[config.mk]
export PLATFORM = ihp-sg13g2
export DESIGN_NAME = display_scan_controller
export DESIGN_NICKNAME = d
export VERILOG_FILES = /design/src/rtl/display_scan_pkg.sv /design/src/rtl/display_scan_controller_prescaler.sv /design/src/rtl/display_scan_controller.sv
export SDC_FILE = /design/constraint.sdc
export NUM_CORES = 1
export LEC_CHECK = 0
export BUFFER_PORTS_ARGS = -buffer_cell sg13g2_buf_4
export CAP_MARGIN = 0
export CORE_MARGIN = 20
export CORE_UTILIZATION = 40
export CTS_CLUSTER_DIAMETER = 80
export DETAILED_ROUTE_END_ITERATION = 8
export GPL_TIMING_DRIVEN = 0
export HOLD_SLACK_MARGIN = 0.03
export PLACE_DENSITY = 0.58
export SLEW_MARGIN = 5
export SYNTH_ARGS = -nofsm -noshare
export SYNTH_HDL_FRONTEND = slang
export SYNTH_SLANG_ARGS = --single-unit
[constraint.sdc]
create_clock -name clk -period 1.25 [get_ports clk]
set_input_delay 0.375 -clock clk [delete_from_list [all_inputs] [get_ports clk]]
set_output_delay 0.375 -clock clk [all_outputs]
set_load 0.05 [all_outputs]
[src/rtl/display_scan_pkg.sv]
// Shared types and constants for the display scan path and the seven-segment decoder.
package display_scan_pkg;

   typedef enum logic [1:0] {
      SCAN_IDLE  = 2'd0,
      SCAN_SHOW  = 2'd1,
      SCAN_BLANK = 2'd2
   } scan_state_t;

   typedef logic [1:0] digit_idx_t;

   localparam logic [3:0] ANODE_OFF  = 4'b1111;
   localparam int         NUM_DIGITS = 4;

   function automatic int max_int(input int a, input int b);
      return (a > b) ? a : b;
   endfunction

endpackage

[src/rtl/display_scan_controller_prescaler.sv]
// Modulo counter behind the scan slot timing; wraps to zero after load_max.
module scan_prescaler #(
   parameter int CNT_W = 2
) (
   input  logic             clk,
   input  logic             rst_n,
   input  logic             clr,
   input  logic [CNT_W-1:0] load_max,
   output logic             terminal
);

   logic [CNT_W-1:0] count_q;

   assign terminal = (count_q == load_max);

   // Count up, returning to zero on the terminal count or on an explicit clear.
   always_ff @(posedge clk) begin
      if (!rst_n) begin
         count_q <= '0;
      end else if (clr || terminal) begin
         count_q <= '0;
      end else begin
         count_q <= count_q + CNT_W'(1);
      end
   end

endmodule

[src/rtl/display_scan_controller.sv]
// Time-sliced anode scan for a 4-digit multiplexed seven-segment display.
// Build option: define SCAN_BLANK_EN to insert BLANK_CYCLES of all-off dead
// time between digit slots (anti-ghosting); without it slots are back-to-back.
//
// state      | meaning
// SCAN_IDLE  | display off, counter and digit index held at zero
// SCAN_SHOW  | current digit's anode driven (unless masked) for DIV cycles
// SCAN_BLANK | all anodes off for BLANK_CYCLES before the next digit
module display_scan_controller
   import display_scan_pkg::*;
#(
   parameter int CLK_HZ       = 100_000_000,
   parameter int SLOT_HZ      = 1000,
   parameter int BLANK_CYCLES = 1000
) (
   input  logic       clk,
   input  logic       rst_n,
   input  logic       en,
   input  logic [3:0] digit_mask,
   output logic [3:0] anode,
   output logic [1:0] digit_idx,
   output logic       slot_tick
);

   localparam int DIV     = CLK_HZ / SLOT_HZ;
   localparam int CNT_MAX = max_int(DIV, BLANK_CYCLES);
   localparam int CNT_W   = $clog2(CNT_MAX);

   localparam logic [CNT_W-1:0] DIV_LAST = CNT_W'(DIV - 1);

   generate
      if (DIV < 2) begin : g_div_chk
         $error("display_scan_controller: CLK_HZ/SLOT_HZ must be at least 2");
      end
   endgenerate

`ifdef SCAN_BLANK_EN
   localparam logic [CNT_W-1:0] BLANK_LAST = CNT_W'(BLANK_CYCLES - 1);

   generate
      if (BLANK_CYCLES < 1) begin : g_blank_chk
         $error("display_scan_controller: BLANK_CYCLES must be at least 1");
      end
   endgenerate
`endif

   scan_state_t      state_q;
   scan_state_t      state_d;
   digit_idx_t       idx_q;
   digit_idx_t       idx_d;
   logic             tick_q;
   logic             tick_d;
   logic [3:0]       mask_q;
   logic             terminal;
   logic             cnt_clr;
   logic [CNT_W-1:0] cnt_max;

   // Counter restarts whenever the scan is parked or about to be parked, so an
   // interrupted slot is never resumed.
   assign cnt_clr = (state_q == SCAN_IDLE) || !en;

`ifdef SCAN_BLANK_EN
   assign cnt_max = (state_q == SCAN_BLANK) ? BLANK_LAST : DIV_LAST;
`else
   assign cnt_max = DIV_LAST;
`endif

   scan_prescaler #(
      .CNT_W (CNT_W)
   ) u_prescaler (
      .clk      (clk),
      .rst_n    (rst_n),
      .clr      (cnt_clr),
      .load_max (cnt_max),
      .terminal (terminal)
   );

   // State, digit index, slot pulse and registered digit mask.
   always_ff @(posedge clk) begin
      if (!rst_n) begin
         state_q <= SCAN_IDLE;
         idx_q   <= '0;
         tick_q  <= 1'b0;
         mask_q  <= 4'b0000;
      end else begin
         state_q <= state_d;
         idx_q   <= idx_d;
         tick_q  <= tick_d;
         mask_q  <= digit_mask;
      end
   end

   // Next-state logic; a low enable always wins, even on a terminal count.
   always_comb begin
      state_d = state_q;
      idx_d   = idx_q;
      tick_d  = 1'b0;
      if (!en) begin
         state_d = SCAN_IDLE;
         idx_d   = '0;
      end else begin
         case (state_q)
            SCAN_IDLE: begin
               state_d = SCAN_SHOW;
               idx_d   = '0;
               tick_d  = 1'b1;
            end
            SCAN_SHOW: begin
               if (terminal) begin
`ifdef SCAN_BLANK_EN
                  state_d = SCAN_BLANK;
`else
                  idx_d   = idx_q + 2'd1;
                  tick_d  = 1'b1;
`endif
               end
            end
`ifdef SCAN_BLANK_EN
            SCAN_BLANK: begin
               if (terminal) begin
                  state_d = SCAN_SHOW;
                  idx_d   = idx_q + 2'd1;
                  tick_d  = 1'b1;
               end
            end
`endif
            default: begin
               state_d = SCAN_IDLE;
               idx_d   = '0;
            end
         endcase
      end
   end

   // One-cold anode decode; masked digits keep their slot but stay dark.
   always_comb begin
      anode = ANODE_OFF;
      if (state_q == SCAN_SHOW) begin
         anode = ~(4'b0001 << idx_q) | ~mask_q;
      end
   end

   assign digit_idx = idx_q;
   assign slot_tick = tick_q;

endmodule

== Word level (Yosys, flattened, before mapping) ==
Index checks and enable logic that the tools add are counted.
Cells by class
  add/sub/neg operators: 2
  equality and inequality tests: 2
  shift-type cells: 1
  multiplexer cells: 4
  bitwise gates (word level): 4
  reduce and logical (&&, ||, !) cells: 7
Operators by type and width (count)
  $add 17x1->17 const B: 1
  $eq 17x17->1 const B: 1
  $not 4->4: 2
  $mux 4: 1
  $or 4x4->4: 1
  $pmux 2 s2: 1
  $shl 1x2->4 const A: 1
  $reduce_and 3->1: 1
  $add 2x1->2 const B: 1
  $eq 2x1->1 const B: 1
  $logic_not 2->1: 1
  $logic_or 1x1->1: 2
  $pmux 1 s2: 1
  $reduce_and 2->1: 1
  $reduce_or 2->1: 1
  $logic_not 1->1: 1
  $mux 1: 1
  $not 1->1: 1
Storage, ports and cells
  flip-flop bits (word level): 26
  input port bits: 7
  output and inout port bits: 7

== Depth between registers and ports, before layout ==
Gate-level depths: netlist of the first run.
  word-level depth: 4
  gate-level depth with buffers: 6

== Cells and area by module ==
A second synthesis of the first run with hierarchy kept.
Second synthesis, totals
  cell total of the unflattened synthesis: 152
  area, all modules: 2594.6 um2
By module, submodules not included
  scan_prescaler: times used 1, cells an instance 122, area an instance 1999.5 um2, seq. area each 832.8 um2
  display_scan_controller: times used 1, cells an instance 30, area an instance 595.1 um2, seq. area each 391.9 um2

== Worst setup path before layout of the first run ==
Ideal clock, no wire load.
  kind: reg-to-output
  start point: register idx_q[0] (netlist: digit_idx[0])
  end point: output port anode[1]
  data arrival time: 889 ps
  slack: -14 ps
  cell stages (with the launch flop): 2
  buffers on the path: 0
  cell sequence: dfrbpq_1 > nand4_1
On the way
  cells in the longest elaborated chain, start to end: 4
RTL lines
  start, declared: RTL line display_scan_controller.sv:49  | digit_idx_t idx_q;
  start signal, assigned: RTL line display_scan_controller.sv:87  | idx_q <= idx_d;
  $shl 1x2->4: RTL line display_scan_controller.sv:139  | anode = ~(4'b0001 << idx_q) | ~mask_q;
  $not 4->4: RTL line display_scan_controller.sv:139
  $or 4x4->4: RTL line display_scan_controller.sv:139
  $mux 4: RTL line display_scan_controller.sv:138  | if (state_q == SCAN_SHOW) begin
  end, declared: RTL line display_scan_controller.sv:20  | output logic [3:0] anode,
Every way passes these cells.

== Worst setup path in the final report of the first run ==
  start point: register state_q[0]
  end point: output port anode[2]
On the way
  cells in the longest elaborated chain, start to end: 2
RTL lines
  start, declared: RTL line display_scan_controller.sv:47  | scan_state_t state_q;
  start signal, assigned: RTL line display_scan_controller.sv:86  | state_q <= state_d;
  $eq 2x1->1: RTL line display_scan_controller.sv:138
  $mux 4: RTL line display_scan_controller.sv:138
Every way passes these cells.

==> results by group, run 1 <==
Outcome
  • Outcome: finished clean

CTS
  • Hold-fix buffers, CTS: 0
  • Clock sink count: 25
  • Skew-Pair Late Insertion Delay: 190 ps
  • Clk slew on worst S/H paths: 50 ps
  • H-tree levels: 2
  • Clock root buffer: buf_4
  • CTS tree: built
  • Clock buffer count from CTS: 5
  • Clk buf depth: 2

Logic synthesis
  • Seq/Total Area, Yosys: 0.549
  • Largest family of logic cells by synthesized area: simple AND/OR/NAND/NOR gates
  • Post-synth cell types: 23
  • Synth Register Bits: 25
  • Xor/xnor share of the synthesized area: 0.0976
  • Mux contribution to synthesized area: 0.0163
  • Mean Syn Cell Area: roughly 19 um^2
  • Compound-Gate Fraction of Synth Area: 0.0179
  • Simple logic cell fraction of the synthesized area: 0.268
  • Main flop type after synthesis: dfrbpq_1
  • Syn. warnings: 1
  • Cell area after synthesis: roughly 0.0022 mm^2
  • Syn Inst Count: 120

Timing
  • Slew @ Worst Pin: slightly below 300 ps
  • Max-fanout violation count: 0
  • Clock Skew: around 4.5 ps
  • Final worst slack: between 60 and 70 ps
  • Final Critical Period: approximately 1200 ps
  • Final-report setup violation count: 0
  • Fin crit share: 0.945
  • Hold_ws: about 330 ps
  • Final Hold Fails: 0
  • Max_slew headroom: 0.884
  • Max Freq: 846 MHz
  • Final slew viol count: 0

Power
  • Switch Pwr: 198 uW
  • Comb power frac: 0.030
  • Sequential share of power: 0.747
  • Leak Pwr: between 150 and 200 nW
  • Cell Int Power: between 1 and 1.5 mW
  • Worst vdd ir: 0.00890 V
  • Clock network power share: 0.223
  • Sw frac: 0.135
  • Pwr Density: 524 mW/mm^2

Critical path
  • Type of the worst setup path: flop to primary output
  • Cells along the critical path: nor2b_1 > nand3_1 > buf_4
  • Setup crit start kind: flop
  • Critical path required time: 880 ps
  • CP top delay family: simple AND/OR/NAND/NOR gates
  • Buf/Inv on CP: 1
  • CP max stage cell: dfrbpq_1
  • Max incr delay on CP: 230 ps
  • Worst setup EP type: primary output
  • CP max FO: 6
  • CP arrival: 810 ps

Floorplan
  • # IOs: 14
  • Core area: 0.00534 mm^2
  • Row count: 19
  • Starting Density: 0.418
  • Die Y: between 100 and 150 um
  • Die W: approximately 110 um
  • Die area: 0.0132 mm^2
  • # Taps: 0

Hold path
  • Hold Path Class: primary input to flop

Layout
  • Layout area overhead: 25.0%
  • Footprint of the multi-input gates: 904 um^2
  • FILL cells: 297
  • Nets: 182
  • Fraction of layout cells with a size suffix above 1: 0.222
  • Fin util: 0.522
  • Register area: 0.00123 mm^2
  • ANT cells: 0

GRT
  • Largest net degree at the start of global routing: 9
  • Grt ovf: 0
  • GRT Overall Usage: 0.0357
  • Vias in the first global route: 846
  • First-pass GRT wire length: around 5000 um
  • Initial antenna violation count: 0

Drt
  • WL Metal2: approximately 1900 um
  • Wire length on Metal3: 1190 um
  • WL Metal4: about 11 um
  • Via count: 858
  • Drt first pass iters: 4
  • Drt wl/cell: 17.5 um
  • DR DRC count: 0
  • Drt total wl: 3080 um
  • Iteration-0 DRC Markers: 20
  • Final ANT Viol Nets: 0
  • Vias per cell: approximately 4.9

Placement
  • GPL Wtd Cong: 0.453
  • Hpwl dp: roughly 2400 um
  • Port bufs: 13
  • Pre-CTS setup slack: -245 ps

Job
  • Maxcap violations: 0
## per-stage QoR
step           power (mW)  cell area, um^2  instances  setup TNS (ps)
2_1_floorplan        1.13             2410        144               0
3_3_place_gp         1.15             2600        157               0
3_5_place_dp         1.15             2620        160           -1980
4_1_cts              1.48             2740        170               0
5_1_grt              1.51             2790        176           -3.37
6_report             1.46             2790        176               0
## sequential cells by signal (all words and copies together) (netlist names)
name                 cells
u_prescaler.count_q     17
mask_q                   4
digit_idx                2
slot_tick                1
state_q                  1
## placed cells by master (no fill, tap or decap), drive strengths merged
cell type,synthesis,final
buf,4,33
tiehi,1,25
dfrbpq,25,25
nor2,23,23
xnor2,11,11
inv,6,9
and2,8,8
nand3,7,7
nand4,7,7
nor4,6,6
nand2,5,5
nor3,4,4
xor2,4,4
nor2b,2,2
o21ai,2,2
mux2,2,2
and4,1,1
a21o,1,1
a21oi,1,1
## synth_stat cells (2+ instances only)
cell type | count | area, um^2
nor2b_1 | 2 | 18.1
dfrbpq_1 | 25 | 1220
nand4_1 | 7 | 76.2
mux2_1 | 2 | 36.3
inv_1 | 6 | 32.7
nor3_1 | 4 | 36.3
nand3_1 | 7 | 63.5
nor2_2 | 10 | 109
nor2_1 | 13 | 94.3
xnor2_1 | 11 | 160
nand2_1 | 5 | 36.3
xor2_1 | 4 | 58.1
o21ai_1 | 2 | 18.1
buf_1 | 2 | 14.5
nor4_1 | 5 | 54.4
and2_1 | 8 | 72.6
## layer usage
metal,vias to the layer above,share of wire,GRT usage
Metal5,-,0,0
Metal4,0,0.0036,0
Metal3,2,0.39,0.0540
Metal2,350,0.61,0.0937
Metal1,506,-,-
## final timing paths
check / startpoint / end / slack, ps / cells after the start
worst max register to register: u_prescaler.count_q[1]$_SDFF_PP0_ / u_prescaler.count_q[5]$_SDFF_PP0_ / 80 / 7
worst min-delay path: digit_mask[3] / mask_q[3]$_SDFF_PN0_ / 330 / 2
worst min register to register: u_prescaler.count_q[15]$_SDFF_PP0_ / u_prescaler.count_q[15]$_SDFF_PP0_ / 350 / 2
worst max-delay path: state_q[0]$_SDFFE_PN0N_ / anode[2] / 70 / 3
## timing repair
action / in CTS / in global routing
setup buffers: 2 / 6
endpoints found under the setup margin: 10 / 9
gates cloned: 0 / 0
resized for setup: 5 / 2
pin swaps: 2 / 4
## power groups by stage
stage / Combinational [mW] / Clock (mW) / Sequential (mW)
after CTS: 0.0423 / 0.341 / 1.09
after global placement: 0.0409 / 0 / 1.11
final: 0.0441 / 0.327 / 1.09
after detailed placement: 0.0417 / 0 / 1.11
after floorplan: 0.0227 / 0 / 1.11
after global routing: 0.0487 / 0.372 / 1.09
## final cells by class
cell class	count	share of cell area
Buffer	4	0.0267
Clock buffer	5	0.0260
Clock inverter	3	0.00585
Inverter	6	0.0117
Multi-Input combinational cell	84	0.324
Sequential cell	25	0.442
Tie cell	25	0.0650
Timing Repair Buffer	24	0.0988
## cells by family (layout without fill, tap and decap cells)
logic type	after synthesis	after routing
AOI/OAI and AO/OA	4	4
xor gates and xnor gates	15	15
buffers and inverters	10	42
DFF	25	25
muxes	2	2
other	1	25
and+or+nand+nor	63	63
(Power assumes the default switching activity.)
==> run 2, diff against run 1 <==
--- a/config.mk
+++ b/config.mk
@@ -13,7 +13,6 @@
 export DETAILED_ROUTE_END_ITERATION = 8
 export GPL_TIMING_DRIVEN = 0
 export HOLD_SLACK_MARGIN = 0.03
-export PLACE_DENSITY = 0.58
 export SLEW_MARGIN = 5
 export SYNTH_ARGS = -nofsm -noshare
 export SYNTH_HDL_FRONTEND = slang
==> run 2 against run 1 <==
  * Sequential power barely moved
  * Routed wire length grew 3.2%
  * Count of clock-buffer cells in the layout unchanged
  * Total power up 0.33%
  * Maximum frequency shrank 2.0%
  * Critical path type unchanged
  * Core utilization fell by 0.27 points
==> results by group, run 2 (synthesis gave the netlist of run 1 again) <==
Outcome
  • Outcome: finished clean

Hold path
  • Hold Startpoint: u_prescaler.count_q[0]$_SDFF_PP0_
  • Hold Path Sink: u_prescaler.count_q[0]$_SDFF_PP0_
  • Hold Path Class: flop to flop
  • Worst hold path depth: 1

GRT
  • Grt ovf: 0
  • GRT Overall Usage: 0.0377
  • Largest net degree at the start of global routing: 9
  • First-pass GRT wire length: 5200 um
  • Vias in the first global route: 911
  • Initial antenna violation count: 0

Layout
  • Footprint of the multi-input gates: 904 um^2
  • Largest register FFs: 17
  • Layout area overhead: 24.4%
  • Commonest non-fill, non-tap cells in the layout: 25 x tiehi, 20 x buf_4, 20 x dfrbpq_1
  • Fraction of layout cells with a size suffix above 1: 0.224
  • Nets: 180
  • Commonest non-fill, non-tap cell in the layout: tiehi
  • FILL cells: 316
  • Biggest register: u_prescaler.count_q
  • Register area: 0.00123 mm^2
  • Post-route cell area: 0.00278 mm^2
  • ANT cells: 0
  • Non-filler cells, final: between 150 and 200

Drt
  • Vias per cell: 5.07
  • Final ANT Viol Nets: 0
  • Via count: 883
  • Drt wl/cell: 18.3 um
  • Drt first pass iters: 4
  • Iteration-0 DRC Markers: 62
  • DR DRC count: 0
  • Drt total wl: between 3000 and 4000 um

CTS
  • Hold-fix buffers, CTS: 0
  • Skew-Pair Late Insertion Delay: ~200 ps
  • Clk slew on worst S/H paths: ~50 ps
  • Clock sink count: 25
  • Clock root buffer: buf_4
  • Clock buffer count from CTS: 5
  • H-tree levels: 2
  • CTS tree: built
  • Clk buf depth: 2

Timing
  • Clock Skew: 2.83 ps
  • Hold_ws: about 300 ps
  • Max Freq: 830 MHz
  • Slew @ Worst Pin: 266 ps
  • Final slew viol count: 0
  • Final worst slack: 44.7 ps
  • Max_slew headroom: 0.894
  • Final Hold Fails: 0
  • Final-report setup violation count: 0
  • Max-fanout violation count: 0
  • Final Critical Period: between 1000 and 1500 ps
  • Fin crit share: 0.964

Critical path
  • Critical path required time: 880 ps
  • Type of the worst setup path: flop to primary output
  • Worst setup EP type: primary output
  • CP arrival: 830 ps
  • Register-to-register setup slack: 70 ps
  • Worst Reg-to-Reg Cells: 7
  • Setup crit start kind: flop
  • Worst reg2reg path endpoint: u_prescaler.count_q[10]$_SDFF_PP0_
  • CP max FO: 6
  • Reg2reg start: u_prescaler.count_q[0]$_SDFF_PP0_

Power
  • Worst vdd ir: 0.00429 V
  • Pwr Density: 529 mW/mm^2
  • Final Power: 1.47 mW
  • Leak Pwr: 170 nW

Floorplan
  • Die W: 115 um
  • # Taps: 0
  • Row count: 19
  • Starting Density: 0.418
  • Die Y: 115 um
  • Core area: between 0.005 and 0.006 mm^2
  • Die area: 0.0132 mm^2
  • # IOs: 14

Placement
  • Placed Area: 0.00262 mm^2
  • Port bufs: 13
  • Pre-CTS setup slack: -247 ps
  • GPL Wtd Cong: about 0.45
  • # placed instances: 160
  • Hpwl dp: 2410 um

Job
  • Maxcap violations: 0
[run 2: cell count changes in the layout (fill, tap and decap cells not counted), sizes merged]
cell / before / now
buf: 33 / 31
[run 2: final cells by class]
cell class / count / area share
inverters: 6 / 0.0118
flip-flops and latches: 25 / 0.444
clock inverters: 3 / 0.00588
multi-input cells: 84 / 0.325
tie cells: 25 / 0.0654
clock buffers: 5 / 0.0261
repair buffers: 22 / 0.0941
plain buffers: 4 / 0.0268
[run 2: metrics by stage]
step                setup TNS (ps)  utilization
global placement                 0        0.486
global route                 -2.67        0.520
CTS                              0        0.513
floorplan                        0            -
detailed placement           -1930        0.490
finish                           0        0.520
[run 2: worst max-delay path by stage]
stage,startpoint,to,cells after the start
2_1_floorplan,digit_idx[1]$_SDFFE_PN0P_,anode[3],1
3_3_place_gp,u_prescaler.count_q[0]$_SDFF_PP0_,u_prescaler.count_q[9]$_SDFF_PP0_,6
3_5_place_dp,u_prescaler.count_q[0]$_SDFF_PP0_,u_prescaler.count_q[1]$_SDFF_PP0_,7
4_1_cts,u_prescaler.count_q[1]$_SDFF_PP0_,u_prescaler.count_q[1]$_SDFF_PP0_,7
5_1_grt,state_q[0]$_SDFFE_PN0N_,anode[2],3
6_report,state_q[0]$_SDFFE_PN0N_,anode[2],3
[run 2: layer usage]
metal	global-route usage	vias to the layer above	wire length, um
Metal1	-	504	-
Metal2	0.102	371	1960
Metal3	0.0549	8	1190
Metal4	0	0	37
Metal5	0	-	0
[run 2: worst max-delay path, stage by stage, from the launching register on]
cell and delay (ps):
dfrbpq_1 240, nor2b_1 160, nand3_1 110, buf_4 130
[run 2: power breakdown]
part	internal, mW	switching [mW]	total (mW)
Clock	0.155	0.176	0.332
Sequential	1.09	0.00379	1.09
Combinational	0.0206	0.0231	0.0437
[run 2: repair_timing]
action	4_1_cts	5_1_grt
gates resized for setup	4	3
endpoints found under the hold margin	0	0
endpoints found under the setup margin	10	14
setup buffers	2	4
pin swaps	2	3
==> run 3, diff against run 2 <==
--- a/config.mk
+++ b/config.mk
@@ -5,12 +5,14 @@
 export SDC_FILE = /design/constraint.sdc
 export NUM_CORES = 1
 export LEC_CHECK = 0
+export ABC_AREA = 1
 export BUFFER_PORTS_ARGS = -buffer_cell sg13g2_buf_4
 export CAP_MARGIN = 0
 export CORE_MARGIN = 20
 export CORE_UTILIZATION = 40
 export CTS_CLUSTER_DIAMETER = 80
 export DETAILED_ROUTE_END_ITERATION = 8
+export GPL_ROUTABILITY_DRIVEN = 0
 export GPL_TIMING_DRIVEN = 0
 export HOLD_SLACK_MARGIN = 0.03
 export SLEW_MARGIN = 5
==> run 3 against run 2 <==
  * Global-route usage fell by 0.10 points
  * Largest cell class unchanged
  * Maximum frequency fell by 7.4%
  * Synthesized cell count rose by 7.5%
  * Worst hold slack improved by 19 ps
  * Highest routed layer unchanged
  * The flow now finishes with violations (setup timing)
  * Critical path type is now flop to flop
  * Critical endpoint is now u_prescaler.count_q[14]$_SDFF_PP0_
==> results by group, run 3 <==
Timing
  • Final slew viol count: 0
  • Max_slew headroom: 0.936
  • Final Hold Fails: 0
  • Final Critical Period: about 1300 ps
  • Clock Skew: 2.24 ps
  • Fin crit share: 1.04
  • Final-report setup violation count: 3
  • Max Freq: 768 MHz
  • Max-fanout violation count: 0
  • Slew @ Worst Pin: 160 ps
  • RSZ-0062 raised after global routing: yes
  • Final worst slack: -51.6 ps

Power
  • Worst vdd ir: 0.00178 V
  • Leak Pwr: ~150 nW
  • Clock network power share: 0.227
  • Comb power frac: 0.026
  • Sw frac: 0.137
  • Sequential share of power: 0.748
  • Cell Int Power: 1.26 mW
  • Pwr Density: about 550 mW/mm^2
  • Switch Pwr: about 200 uW

Drt
  • DR DRC count: 0
  • WL Metal2: 1840 um
  • Drt first pass iters: 4
  • Drt total wl: approximately 2900 um
  • Wire length on Metal3: 1060 um
  • Iteration-0 DRC Markers: 24
  • Via count: 887
  • Final ANT Viol Nets: 0
  • Drt wl/cell: 15.8 um
  • WL Metal4: between 40 and 50 um
  • Vias per cell: about 4.8

Critical path
  • Worst reg2reg path endpoint: u_prescaler.count_q[14]$_SDFF_PP0_
  • CP max FO: 3
  • Type of the worst setup path: flop to flop
  • Worst setup EP type: flop
  • Critical Path End: u_prescaler.count_q[14]$_SDFF_PP0_
  • Setup crit start kind: flop
  • CP Launch Point: u_prescaler.count_q[1]$_SDFF_PP0_
  • Reg2reg start: u_prescaler.count_q[1]$_SDFF_PP0_
  • Register-to-register setup slack: -50 ps
  • CP arrival: 1370 ps
  • Worst Reg-to-Reg Cells: 11
  • Critical path required time: 1320 ps

Hold path
  • Hold Path Class: flop to flop
  • Worst hold path depth: 2

CTS
  • H-tree levels: 2
  • Skew-Pair Late Insertion Delay: 200 ps
  • Clock root buffer: buf_4
  • Clock buffer count from CTS: 5
  • CTS tree: built
  • Clock sink count: 25
  • Hold-fix buffers, CTS: 0
  • Clk buf depth: 2
  • Clk slew on worst S/H paths: 50 ps

Floorplan
  • Core area: 0.00487 mm^2
  • Die area: 0.0125 mm^2
  • Row count: 18
  • # Taps: 0
  • Die Y: 112 um
  • # IOs: 14
  • Starting Density: 0.424
  • Die W: 112 um

Outcome
  • Violated checks: setup timing
  • Outcome: finished, violations left

Layout
  • Non-filler cells, final: roughly 190
  • ANT cells: 0
  • FILL cells: 280
  • Commonest non-fill, non-tap cells in the layout: 26 x inv_1, 25 x tiehi, 23 x dfrbpq_1
  • Fraction of layout cells with a size suffix above 1: 0.188
  • Biggest register: u_prescaler.count_q
  • Layout area overhead: 27.8%
  • Post-route cell area: approximately 0.0026 mm^2
  • Commonest non-fill, non-tap cell in the layout: inv_1
  • Fin util: 0.542
  • Nets: 192
  • Largest register FFs: 17

GRT
  • Largest net degree at the start of global routing: 9
  • GRT Overall Usage: 0.0367
  • Metal4 Use GR: 0
  • First-pass GRT wire length: 4900 um
  • Vias in the first global route: 909
  • Metal3 Usage GRT: 0.0510
  • Most used routing layer: Metal2
  • Grt ovf: 0
  • Initial antenna violation count: 0
  • Metal2 usage: 0.103

Logic synthesis
  • Top cell type's share of synthesized area: 0.593
  • Synth Register Bits: 25
  • Leading area contributor after synthesis: dfrbpq_1
  • Seq/Total Area, Yosys: 0.593
  • Synth area leaders: dfrbpq_1 59%, nor2_1 7.4%, nor3_1 6.6%
  • Most instantiated cells after synthesis: 25 x dfrbpq_1, 23 x inv_1, 21 x nor2_1
  • Main flop type after synthesis: dfrbpq_1
  • Cell area after synthesis: 0.00206 mm^2
  • Mean Syn Cell Area: 16.0 um^2
  • Syn Inst Count: 129
  • Post-synth cell types: 18
  • Cell with the most instances after synthesis: dfrbpq_1
  • Syn. warnings: 1

Placement
  • Hpwl dp: 2260 um
  • # placed instances: 167
  • Placed Area: between 0.002 and 0.0025 mm^2
  • Pre-CTS setup slack: -347 ps
  • Port bufs: 13

Job
  • Maxcap violations: 0
[run 3: power groups by stage]
stage	Sequential [mW]	Combinational, mW	Clock [mW]
2_1_floorplan	1.11	0.0164	0
3_3_place_gp	1.11	0.0347	0
3_5_place_dp	1.11	0.0355	0
4_1_cts	1.09	0.0362	0.342
5_1_grt	1.09	0.0429	0.365
6_report	1.09	0.0373	0.331
[run 3: how the worst min path moves through the flow]
stage / from / endpoint / slack [ps]
2_1_floorplan: u_prescaler.count_q[0]$_SDFF_PP0_ / u_prescaler.count_q[0]$_SDFF_PP0_ / 250
3_3_place_gp: u_prescaler.count_q[0]$_SDFF_PP0_ / u_prescaler.count_q[0]$_SDFF_PP0_ / 250
3_5_place_dp: u_prescaler.count_q[0]$_SDFF_PP0_ / u_prescaler.count_q[0]$_SDFF_PP0_ / 260
4_1_cts: u_prescaler.count_q[10]$_SDFF_PP0_ / u_prescaler.count_q[10]$_SDFF_PP0_ / 310
5_1_grt: digit_mask[3] / mask_q[3]$_SDFF_PN0_ / 320
6_report: u_prescaler.count_q[10]$_SDFF_PP0_ / u_prescaler.count_q[10]$_SDFF_PP0_ / 320
[run 3: logic make-up after synthesis]
kind of cell    count (synthesis)  share of synthesized area
other cells                     1                    0.00351
flops                          25                      0.593
buf+inv                        24                     0.0641
compound gates                  6                     0.0264
simple gates                   73                      0.313
[run 3: cell type report]
type                    count  area, um^2  share of cell area
clock inverters             3        16.3             0.00619
multi-input cells          79         719               0.272
clock buffers               5        72.6              0.0275
tie cells                  25         181              0.0688
plain buffers               1        7.26             0.00275
flip-flops and latches     25        1230               0.466
repair buffers             25         288               0.109
inverters                  23         125              0.0475
[run 3: metrics by stage]
step / power (mW) / hold WS, ps / setup TNS, ps
after floorplan: 1.12 / 247 / -96.5
after CTS: 1.47 / 314 / -528
after global placement: 1.14 / 253 / -780
after detailed placement: 1.14 / 259 / -1890
final: 1.46 / 316 / -120
after global routing: 1.50 / 316 / -1200
[run 3: worst max-delay path, stage by stage, from the launching register on]
cell and delay, ps:
dfrbpq_1 200, nand2_2 60, nor3_2 90, nand4_1 100, buf_2 110, nor3_2 90
nand4_1 150, buf_1 110, buf_2 80, nor2_2 60, nor2_1 40, nor3_1 80
[run 3: what timing repair did]
action / CTS / global route
gates cloned: 0 / 0
pin swaps: 8 / 7
setup buffers: 10 / 2
resized for setup: 4 / 5
setup endpoints to repair: 7 / 14
[run 3: per-layer routing]
layer,vias up,part of all wire
Metal1,521,-
Metal2,356,0.63
Metal3,10,0.36
Metal4,0,0.014
Metal5,-,0
